$ cat config.mk
export PLATFORM = asap7
export DESIGN_NAME = stack_ctrl
export DESIGN_NICKNAME = d
export VERILOG_FILES = /design/src/rtl/stack_ctrl.sv
export SDC_FILE = /design/constraint.sdc
export NUM_CORES = 1
export LEC_CHECK = 0
export BUFFER_PORTS_ARGS = -buffer_cell BUFx4_ASAP7_75t_R
export CAP_MARGIN = 25
export CORE_AREA = 1.5 1.5 12.6 10.1
export CORNER = BC
export DETAILED_ROUTE_END_ITERATION = 7
export DIE_AREA = 0 0 14.1 11.6
export GPL_TIMING_DRIVEN = 0
export PLACE_DENSITY = 0.64
export SLEW_MARGIN = 25
export SYNTH_ARGS = -nofsm -noshare
export SYNTH_HDL_FRONTEND = slang
export SYNTH_SLANG_ARGS = --single-unit
$ cat constraint.sdc
# times in ps, capacitances in fF
create_clock -name clk -period 270 [get_ports clk]
set_input_delay 40.5 -clock clk [delete_from_list [all_inputs] [get_ports clk]]
set_output_delay 40.5 -clock clk [all_outputs]
set_load 1 [all_outputs]
$ cat src/rtl/stack_ctrl.sv
// Stack controller for the calculator's single-port stack RAM.
// Serves PUSH/POP/PEEK/CLEAR requests one at a time and hides the RAM read latency.
module stack_ctrl #(
    parameter int DATA_W = 8,
    parameter int ADDR_W = 8,
    parameter int DEPTH  = 256,
    parameter int RD_LAT = 2
) (
    input  logic              clk,
    input  logic              rst,
    input  logic              req_valid,
    output logic              req_ready,
    input  logic [1:0]        req_op,
    input  logic [DATA_W-1:0] req_data,
    output logic              rsp_valid,
    output logic [DATA_W-1:0] rsp_data,
    output logic              rsp_err,
    output logic [ADDR_W:0]   count,
    output logic              empty,
    output logic              full,
    output logic [ADDR_W-1:0] mem_addr,
    output logic [DATA_W-1:0] mem_data,
    output logic              mem_wren,
    input  logic [DATA_W-1:0] mem_q
);

    localparam int WAIT_W = (RD_LAT < 2) ? 1 : $clog2(RD_LAT + 1);
    localparam logic [ADDR_W:0]   DEPTH_C  = (ADDR_W + 1)'(DEPTH);
    localparam logic [WAIT_W-1:0] WAIT_END = WAIT_W'(RD_LAT);

    typedef enum logic [1:0] {
        IDLE,
        WRITE,
        READ,
        RESP
    } state_t;

    typedef enum logic [1:0] {
        OP_PUSH  = 2'b00,
        OP_POP   = 2'b01,
        OP_PEEK  = 2'b10,
        OP_CLEAR = 2'b11
    } op_t;

    state_t            state, state_n;
    op_t               op_r, op_n;
    logic [WAIT_W-1:0] wait_cnt, wait_n;
    logic [ADDR_W:0]   count_n;
    logic [ADDR_W:0]   count_m1;
    logic [ADDR_W-1:0] addr_n;
    logic [DATA_W-1:0] mdata_n;
    logic              wren_n;
    logic              rsp_valid_n;
    logic [DATA_W-1:0] rsp_data_n;
    logic              rsp_err_n;

    assign count_m1  = count - (ADDR_W + 1)'(1);
    assign empty     = (count == '0);
    assign full      = (count == DEPTH_C);
    assign req_ready = (state == IDLE);

    always_ff @(posedge clk or posedge rst) begin
        if (rst) begin
            state     <= IDLE;
            op_r      <= OP_PUSH;
            wait_cnt  <= '0;
            count     <= '0;
            mem_addr  <= '0;
            mem_data  <= '0;
            mem_wren  <= 1'b0;
            rsp_valid <= 1'b0;
            rsp_data  <= '0;
            rsp_err   <= 1'b0;
        end else begin
            state     <= state_n;
            op_r      <= op_n;
            wait_cnt  <= wait_n;
            count     <= count_n;
            mem_addr  <= addr_n;
            mem_data  <= mdata_n;
            mem_wren  <= wren_n;
            rsp_valid <= rsp_valid_n;
            rsp_data  <= rsp_data_n;
            rsp_err   <= rsp_err_n;
        end
    end

    // RAM port and response fields are computed one cycle ahead so they leave the block registered.
    always_comb begin
        state_n     = state;
        op_n        = op_r;
        wait_n      = wait_cnt;
        count_n     = count;
        addr_n      = mem_addr;
        mdata_n     = mem_data;
        wren_n      = 1'b0;
        rsp_valid_n = 1'b0;
        rsp_data_n  = '0;
        rsp_err_n   = 1'b0;

        case (state)
            IDLE: begin
                if (req_valid) begin
                    op_n = op_t'(req_op);
                    case (op_t'(req_op))
                        OP_PUSH: begin
                            if (full) begin
                                state_n     = RESP;
                                rsp_valid_n = 1'b1;
                                rsp_err_n   = 1'b1;
                            end else begin
                                state_n = WRITE;
                                addr_n  = count[ADDR_W-1:0];
                                mdata_n = req_data;
                                wren_n  = 1'b1;
                            end
                        end
                        OP_POP, OP_PEEK: begin
                            if (empty) begin
                                state_n     = RESP;
                                rsp_valid_n = 1'b1;
                                rsp_err_n   = 1'b1;
                            end else begin
                                state_n = READ;
                                addr_n  = count_m1[ADDR_W-1:0];
                                wait_n  = '0;
                            end
                        end
                        default: begin
                            state_n     = RESP;
                            rsp_valid_n = 1'b1;
                            count_n     = '0;
                        end
                    endcase
                end
            end
            WRITE: begin
                state_n     = RESP;
                rsp_valid_n = 1'b1;
                count_n     = count + (ADDR_W + 1)'(1);
            end
            READ: begin
                // The address has been stable since the first READ cycle; mem_q is valid RD_LAT cycles later.
                if (wait_cnt == WAIT_END) begin
                    state_n     = RESP;
                    rsp_valid_n = 1'b1;
                    rsp_data_n  = mem_q;
                    if (op_r == OP_POP) begin
                        count_n = count_m1;
                    end
                end else begin
                    wait_n = wait_cnt + WAIT_W'(1);
                end
            end
            RESP: begin
                state_n = IDLE;
            end
            default: begin
                state_n = IDLE;
            end
        endcase
    end

endmodule
==> results of run 1 <==
stage by stage:
| step | instances | setup WS, ps | utilization |
|---|---|---|---|
| final | 435 | 22.0 | 0.502 |
| after CTS | 435 | 21.8 | 0.502 |
| after global placement | 427 | 39.5 | 0.491 |
| after global routing | 435 | 16.9 | 0.502 |
| after detailed placement | 427 | 41.4 | 0.491 |
| after floorplan | 307 | 55.3 | - |
worst min-delay path by stage:
stage | from | to | slack, ps | depth (start not counted)
2_1_floorplan | op_r[0]$_DFFE_PP0P_ | op_r[0]$_DFFE_PP0P_ | 37 | 1
3_3_place_gp | op_r[0]$_DFFE_PP0P_ | op_r[0]$_DFFE_PP0P_ | 39 | 1
3_5_place_dp | op_r[0]$_DFFE_PP0P_ | op_r[0]$_DFFE_PP0P_ | 39 | 1
4_1_cts | mem_q[4] | rsp_data[4]$_DFF_PP0_ | 11 | 2
5_1_grt | mem_q[1] | rsp_data[1]$_DFF_PP0_ | 10 | 2
6_report | mem_q[1] | rsp_data[1]$_DFF_PP0_ | 12 | 2
area by class of cell:
type                       instances  area, um2
inverter                          53       2.36
tie                               42       1.84
buffer                            13       1.30
timing repair buffer              58       5.92
multi-input combinational        157       16.3
sequential                        42       15.9
clock buffer                       5      0.510
fill                             510       46.2
tap                               62       1.81
clock inverter                     3      0.496
placed cells by master, fill, tap and decap left out, types with 2 or more instances in the layout:
| cell | instances |
|---|---|
| XOR2x2 | 2 |
| AO21x1 | 19 |
| BUFx2 | 9 |
| XNOR2x2 | 10 |
| INVx1 | 51 |
| AOI21x1 | 2 |
| OR3x1 | 9 |
| AO22x1 | 2 |
| TIEHIx1 | 42 |
| BUFx6f | 2 |
| INVx4 | 2 |
| NAND2x1 | 11 |
| AO32x1 | 4 |
| DFFASRHQNx1 | 42 |
| OR2x2 | 8 |
| NOR2x1 | 10 |
| OA21x2 | 14 |
| OR4x1 | 6 |
| OA211x2 | 5 |
| AND3x1 | 15 |
| BUFx4 | 63 |
| AO221x1 | 6 |
| AND4x1 | 3 |
| NAND2x2 | 2 |
| AND2x2 | 20 |
logic make-up (layout without fill, tap and decap cells):
group                  after synthesis  in the layout  synth area share
AO/OA/AOI/OAI                       56             56             0.168
AND/OR/NAND/NOR                     89             89             0.233
other                                1             42           0.00122
XOR/XNOR                            12             12            0.0535
buffers and inverters               66            132             0.101
flip-flops                          42             42             0.443
cells in the mapped netlist (3+ instances only):
master,instances
BUFx2,9
INVx1,52
AND3x1,15
OR3x1,9
AO21x1,19
AO32x1,4
NAND2x1,11
XNOR2x2,10
AND2x2,20
AO221x1,6
OR2x2,8
DFFASRHQNx1,42
OA21x2,14
NOR2x1,10
AND4x1,3
OR4x1,6
OA211x2,5
flip-flops by register name, summed over array words and instances (netlist names):
register,count
count,9
mem_addr,8
mem_data,8
mem_wren,1
op_r,2
rsp_data,8
rsp_err,1
rsp_valid,1
state,2
wait_cnt,2
power by group through the flow:
stage | registers, mW | logic [mW] | clock network [mW]
after floorplan | 0.382 | 0.615 | 0
after global placement | 0.387 | 0.823 | 0
after detailed placement | 0.388 | 0.825 | 0
after CTS | 0.381 | 0.829 | 0.148
after global routing | 0.385 | 0.864 | 0.155
final | 0.380 | 0.823 | 0.145
worst max-delay path, cell delays in order, from the launching register on:
cell and delay, ps:
DFFASRHQNx1 62, AND4x1 28, AND5x1 34, AND2x2 19, BUFx4 18
metal layers:
metal / up-vias / track usage / part of all wire
M6: 0 / 0 / 0
M2: 1434 / 0.143 / 0.43
M3: 166 / 0.0990 / 0.43
M5: 0 / 0.0206 / 0.044
M1: 1036 / - / -
M4: 37 / 0.0167 / 0.10
M7: - / 0 / 0
==> impl_metrics.tcl, run 1 <==
set metrics [dict create \
    dp_hpwl_um 562 \
    reg2reg_to "mem_data[6]$_DFFE_PP0P_" \
    clkTransAtPathRegs_ps 21 \
    ios 60 \
    powerDensity_nw_per_um2 29000 \
    root_buffer "BUFx4" \
    syn_to_final_growth_pct 29.3 \
    diodes 0 \
    insertion_delay_ps 44 \
    ir_drop_v 0.00767 \
    dieArea_um2 164 \
    seq_area_frac_synth 0.443 \
    grt_pass1_wl_mm 1.20 \
    grt_start_max_net_pins 43 \
    grt_pass1_vias 2443 \
    clockPowerShare 0.107 \
    grt_overflow 0 \
    hold_viol 0 \
    core_area_um2 92.7 \
    worstRegToRegCells 6 \
    dr.pass1.iters 4 \
    synth_cell_types 35 \
    synth_area_um2 36.0 \
    p_seq_frac 0.282 \
    yosysWarnings 1 \
    async_flop_share 1.00 \
    skew_ps 2.49 \
    finalInstanceArea_um2 46.5 \
    critical_path.endpoint "empty" \
    start_util 0.388 \
    finalMaxSlewViolations 0 \
    ys_ff_latch 42 \
    routed_wl_um 754 \
    chipHeight_um 11.6 \
    drc 0 \
    place_area_um2 45.5 \
    clock.fmax_ghz 4.03 \
    cts_resized 0 \
    gp_congestion 0.498 \
    critical_path.max_fanout 7 \
    power.leakage_nw 25.1 \
    drv_cap 0 \
    wl_per_cell_um 1.73 \
    cp-start-kind "flip-flop" \
    htree_levels 2 \
    critPathRequiredTime_ps 230 \
    finalCritPeriodShare 0.919 \
    row_count 31 \
    finalPower_mw 1.35 \
    timing.rr.start "count[4]$_DFFE_PP0P_" \
    p_sw_frac 0.375 \
    p_int_uw 843 \
    cts.sinks 42 \
    ctsHoldBuffers 0 \
    synth_top_area_share 0.443 \
    wirelength_m2_um 321 \
    setup_viol 0 \
    wl_m3_um 323 \
    cp-end-kind "output port" \
    clk_path_buf_depth 2 \
    combPwrFrac 0.611 \
    ys.flop_type "DFFASRHQNx1" \
    rrSetupSlack_ps 36 \
    rsz0062_at_grt "false" \
    period_needed_ps 248 \
    grt_usage 0.0568 \
    hold_path_class "input port to flip-flop" \
    vias 2673 \
    numCtsBuffers 5 \
    setup_tns_ps 0 \
    status "complete, no violations" \
    synth_cells 266 \
    drt_iter0_drc 56 \
    vias_per_cell 6.14 \
    io_buffer_count 58 \
    postCtsSetupRepairBufs 0 \
    cts_tree "done" \
    ys_top_cells_by_area "DFFASRHQNx1 44%, INVx1 6.3%, AND2x2 4.9%" \
    criticalPathCategory "flip-flop to output port" \
    avgSynthCellArea_um2 0.135 \
    synth_top_area_cell "DFFASRHQNx1" \
    worstMarginPinSlew_ps 142 \
    wl_m4_um 76 \
    die_w_um 14.1 \
    finalNetCount 393 \
    cp.arrival_ps 208 \
    layout-drive-gt1-share 0.394 \
    relSlewSlack 0.555 \
    switching_power_uw 506 \
    critPathLaunch "count[4]$_DFFE_PP0P_" \
    worst_hold_slack_ps 12.1 \
    ant_nets 0 \
]
(Power assumes the default switching activity.)
==> run 2: changes to the inputs <==
CELL_PAD_IN_SITES_DETAIL_PLACEMENT = 1   (was unset)
CELL_PAD_IN_SITES_GLOBAL_PLACEMENT = 1   (was unset)
CORE_AREA = 1.5 1.5 15.5 12.2   (was 1.5 1.5 12.6 10.1)
DIE_AREA = 0 0 17 13.7   (was 0 0 14.1 11.6)
PLACE_DENSITY = 0.54   (was 0.64)
SETUP_SLACK_MARGIN = 20.0   (was unset)
==> run 2 against run 1 <==
Power is 3.3% higher. Largest cell class unchanged. Core utilization decreased by 18 points. Non-clock buffer count is 2 higher. Maximum frequency increased by 2.9%. Sequential power is essentially flat. Hold slack improved by 1.2 ps. Clock skew increased by 0.092 ps. Setup slack better by 7.1 ps. Clock-buffer cell count is 2 higher. Combinational power increased by 2%. Wire length is 16% higher.
==> impl_metrics.tcl, run 2 (same netlist as run 1, synthesis figures left out) <==
set metrics [dict create \
    status "complete, no violations" \
    htree_levels 2 \
    clock.fmax_ghz 4.15 \
    critical_path.max_fanout 6 \
    crit_buf_inv 1 \
    dp_hpwl_um 644 \
    dieArea_um2 233 \
    syn_to_final_growth_pct 31.2 \
    grt_overflow 0 \
    clk_path_buf_depth 2 \
    crit_chain "AND4x1, AND5x1, AND2x2, BUFx4" \
    cts_resized 0 \
    post-place-ws_ps 37.6 \
    skew_ps 2.58 \
    p_sw_frac 0.361 \
    timing.rr.start "count[3]$_DFFE_PP0P_" \
    largest_reg_flops 9 \
    drt_iter0_drc 53 \
    rrSetupSlack_ps 34 \
    setup_slack_ps 29.0 \
    vias_per_cell 5.99 \
    p_int_uw 891 \
    diodes 0 \
    critPathRequiredTime_ps 230 \
    clockPowerShare 0.125 \
    grt_start_max_net_pins 43 \
    cp_slowest_cell "DFFASRHQNx1" \
    drv_cap 0 \
    min_from "mem_q[6]" \
    start_util 0.244 \
    relSlewSlack 0.530 \
    grt_pass1_vias 2630 \
    finalNetCount 395 \
    cp.arrival_ps 200 \
    hold_path_class "input port to flip-flop" \
    setup_viol 0 \
    numCtsBuffers 5 \
    finalMaxSlewViolations 0 \
    routed_wl_um 871 \
    row_count 39 \
    cts_tree "done" \
    fill_cells 845 \
    dr.pass1.iters 4 \
    top_register "count" \
    cp-end-kind "output port" \
    slowest_delay_ps 57 \
    finalCritPeriodShare 0.892 \
    clkTransAtPathRegs_ps 19 \
    criticalPathCategory "flip-flop to output port" \
    period_needed_ps 241 \
    worstRegToRegCells 8 \
    gp_congestion 0.512 \
    combPwrFrac 0.605 \
    cp-start-kind "flip-flop" \
    fin_cells 452 \
    final_common_cell "BUFx4" \
    die_w_um 17 \
    rsz0062_at_grt "false" \
    insertion_delay_ps 44 \
    io_buffer_count 58 \
    ant_nets 0 \
    setup_tns_ps 0 \
    powerDensity_nw_per_um2 29500 \
    power.leakage_nw 25.7 \
    layout-drive-gt1-share 0.396 \
    critPathTopFamily "simple AND/OR/NAND/NOR gates" \
    drc 0 \
    chipHeight_um 13.7 \
    min_to "rsp_data[6]$_DFF_PP0_" \
    worstMarginPinSlew_ps 150 \
    grt_pass1_wl_mm 1.38 \
    ir_drop_v 0.00414 \
    switching_power_uw 503 \
    hold_viol 0 \
    p_seq_frac 0.270 \
    vias 2709 \
    ios 60 \
    mostFrequentLayoutCells "63 x BUFx4, 51 x INVx1, 42 x DFFASRHQNx1, 42 x TIEHIx1, 20 x AND2x2" \
    cts.sinks 42 \
    numPlacedInstances 443 \
    wl_per_cell_um 1.93 \
    grt_usage 0.0469 \
    root_buffer "BUFx4" \
    core_area_um2 147 \
    reg2reg_to "mem_addr[0]$_DFFE_PP0P_" \
    worstHoldPathCells 2 \
]
-- run 2: how the worst max path moves through the flow --
| stage | start | to | depth (start not counted) |
|---|---|---|---|
| 2_1_floorplan | count[2]$_DFFE_PP0P_ | mem_data[0]$_DFFE_PP0P_ | 7 |
| 3_3_place_gp | count[4]$_DFFE_PP0P_ | mem_data[4]$_DFFE_PP0P_ | 6 |
| 3_5_place_dp | count[3]$_DFFE_PP0P_ | mem_data[4]$_DFFE_PP0P_ | 6 |
| 4_1_cts | count[3]$_DFFE_PP0P_ | empty | 4 |
| 5_1_grt | count[0]$_DFFE_PP0P_ | empty | 4 |
| 6_report | count[3]$_DFFE_PP0P_ | empty | 4 |
-- run 2: power by group through the flow --
| stage | clock network, mW | registers [mW] | logic [mW] |
|---|---|---|---|
| floorplan | 0 | 0.382 | 0.615 |
| global placement | 0 | 0.388 | 0.835 |
| finish | 0.174 | 0.377 | 0.842 |
| detailed placement | 0 | 0.388 | 0.839 |
| global route | 0.187 | 0.383 | 0.888 |
| CTS | 0.180 | 0.378 | 0.849 |
-- run 2: what timing repair did --
action / 4_1_cts / 5_1_grt
pin swaps: 0 / 0
setup endpoints to repair: 1 / 1
setup buffers: 1 / 1
hold buffers: 0 / 0
-- run 2: cell type report --
type | instances | area [um2] | area share
sequential | 42 | 15.9 | 0.338
clock buffer | 7 | 0.977 | 0.0207
tap | 78 | 2.27 | 0.0482
multi-input combinational | 157 | 16.3 | 0.347
buffer | 13 | 1.30 | 0.0275
timing repair buffer | 60 | 6.15 | 0.130
inverter | 53 | 2.36 | 0.0501
tie | 42 | 1.84 | 0.0389
-- run 2: metal layers --
| layer | GRT usage | vias to the layer above | wire (um) |
|---|---|---|---|
| M1 | - | 1039 | - |
| M2 | 0.113 | 1515 | 404 |
| M3 | 0.0807 | 105 | 371 |
| M4 | 0.0166 | 48 | 51 |
| M5 | 0.0222 | 2 | 43 |
| M6 | 0 | 0 | 0 |
| M7 | 0 | - | 0 |
-- run 2: metrics by stage --
step                      instance area, um2   util  hold WS [ps]  power, mW
after floorplan                         37.7      -          37.3      0.998
final                                   47.2  0.320          13.3       1.39
after global routing                    47.2  0.320          9.64       1.46
after global placement                  45.9  0.312          39.2       1.22
after CTS                               47.1  0.320          10.9       1.41
after detailed placement                46.0  0.312          39.2       1.23
==> run 3: changes to the inputs <==
CORE_AREA = 1.5 1.5 12.2 9.8   (was 1.5 1.5 15.5 12.2)
DIE_AREA = 0 0 13.7 11.3   (was 0 0 17 13.7)
PLACE_DENSITY = 0.81   (was 0.54)
clock period = 260 ps   (was 270 ps; I/O delays follow)
==> run 3 against run 2 <==
Cell area shrank 0.99%. Register-to-register slack lost 5 ps. Clock power shrank 14%. Setup slack lost 3.8 ps. First-iteration DRC count grew 25%. Non-clock buffer count grew 1. Wire length shrank 4.6%. Core utilization grew 22 points. Clock-buffer cell count shrank 2. Flip-flop and latch count is the same. Final cell count shrank 3.5%. Critical path type unchanged.
==> impl_metrics.tcl, run 3 (same netlist as run 1, synthesis figures left out) <==
set metrics [dict create \
    status "complete, no violations" \
    vias 2813 \
    skew_ps 3.88 \
    finalCritPeriodShare 0.903 \
    drv_cap 0 \
    top_register "count" \
    final_common_cell "BUFx4" \
    power.leakage_nw 25.4 \
    cts.sinks 42 \
    setup_tns_ps 0 \
    io_buffer_count 58 \
    grt_pass1_wl_mm 1.31 \
    grt_usage 0.0651 \
    vias_per_cell 6.45 \
    cp-end-kind "output port" \
    numPlacedInstances 425 \
    rsz0062_at_grt "false" \
    period_needed_ps 235 \
    die_w_um 13.7 \
    fin_cells 436 \
    insertion_delay_ps 44 \
    timing.rr.start "count[2]$_DFFE_PP0P_" \
    clock.fmax_ghz 4.26 \
    setup_viol 0 \
    finalNetCount 396 \
    dp_hpwl_um 629 \
    numCtsBuffers 5 \
    root_buffer "BUFx4" \
    finalPower_mw 1.42 \
    worstHoldPathCells 2 \
    htree_levels 2 \
    cts_tree "done" \
    critPathRequiredTime_ps 221 \
    hold_path_class "input port to flip-flop" \
    core_area_um2 86.2 \
    grt_overflow 0 \
    rrSetupSlack_ps 29 \
    grt_start_max_net_pins 43 \
    relSlewSlack 0.557 \
    worstRegToRegCells 7 \
    reg2reg_to "mem_data[6]$_DFFE_PP0P_" \
    critical_path.max_fanout 5 \
    criticalPathCategory "flip-flop to output port" \
    clk_path_buf_depth 2 \
    hold_viol 0 \
    routed_wl_um 831 \
    row_count 30 \
    grt_pass1_vias 2679 \
    layout-drive-gt1-share 0.399 \
    ir_drop_v 0.00750 \
    diodes 0 \
    start_util 0.417 \
    chipHeight_um 11.3 \
    cp-start-kind "flip-flop" \
    drt_iter0_drc 66 \
    ios 60 \
    finalMaxSlewViolations 0 \
    clkTransAtPathRegs_ps 22 \
    critPathLaunch "count[0]$_DFFE_PP0P_" \
    dieArea_um2 155 \
    ant_nets 0 \
    cp.arrival_ps 196 \
    drc 0 \
    worstMarginPinSlew_ps 142 \
    cts_resized 0 \
    critical_path.endpoint "empty" \
    powerDensity_nw_per_um2 30400 \
    syn_to_final_growth_pct 29.9 \
    gp_congestion 0.512 \
    mostFrequentLayoutCells "63 x BUFx4, 51 x INVx1, 42 x DFFASRHQNx1, 42 x TIEHIx1, 20 x AND2x2" \
    dr.pass1.iters 3 \
    largest_reg_flops 9 \
    wl_per_cell_um 1.91 \
]
run 3: report_power, final:
group          internal [mW]  switching (mW)
clock                 0.0551          0.0947
combinational          0.479           0.399
sequential             0.348          0.0428
total                  0.883           0.536
run 3: repair_timing:
item                                    4_1_cts  5_1_grt
pin swaps                                     0        1
gates cloned                                  0        0
setup buffers                                 2        1
hold buffers                                  0        0
endpoints found under the setup margin        2        2
run 3: cell type report:
class                      count  area (um2)
fill                         619        39.5
multi-input combinational    157        16.3
sequential                    42        15.9
timing repair buffer          61        6.18
inverter                      53        2.36
tie                           42        1.84
tap                           60        1.75
buffer                        13        1.30
clock buffer                   5       0.510
clock inverter                 3       0.496
run 3: stage by stage:
step                      utilization  instance area [um2]  worst slack, ps  hold WS, ps
after global routing            0.542                 46.7             20.4         8.84
after CTS                       0.541                 46.6             20.5         10.4
after floorplan                     -                 37.7             45.3         37.3
after detailed placement        0.527                 45.4             30.6         39.9
final                           0.542                 46.7             25.2         10.0
after global placement          0.527                 45.4             29.6         39.5
run 3: how the worst min path moves through the flow:
| stage | to | startpoint |
|---|---|---|
| 2_1_floorplan | op_r[0]$_DFFE_PP0P_ | op_r[0]$_DFFE_PP0P_ |
| 3_3_place_gp | op_r[0]$_DFFE_PP0P_ | op_r[0]$_DFFE_PP0P_ |
| 3_5_place_dp | op_r[0]$_DFFE_PP0P_ | op_r[0]$_DFFE_PP0P_ |
| 4_1_cts | rsp_data[0]$_DFF_PP0_ | mem_q[0] |
| 5_1_grt | rsp_data[6]$_DFF_PP0_ | mem_q[6] |
| 6_report | rsp_data[6]$_DFF_PP0_ | mem_q[6] |
run 3: routing by layer:
| metal | routed length (um) | up-vias | track usage | share of wire |
|---|---|---|---|---|
| M5 | 40 | 0 | 0.0181 | 0.048 |
| M4 | 65 | 41 | 0.0188 | 0.078 |
| M2 | 330 | 1557 | 0.149 | 0.40 |
| M6 | 0 | 0 | 0 | 0 |
| M1 | - | 1042 | - | - |
| M3 | 396 | 173 | 0.130 | 0.48 |
| M7 | 0 | - | 0 | 0 |
run 3: critical path, stage by stage, from the launching register on:
cell,delay [ps]
DFFASRHQNx1,55
AND4x1,24
AND5x1,35
AND2x2,20
BUFx4,18
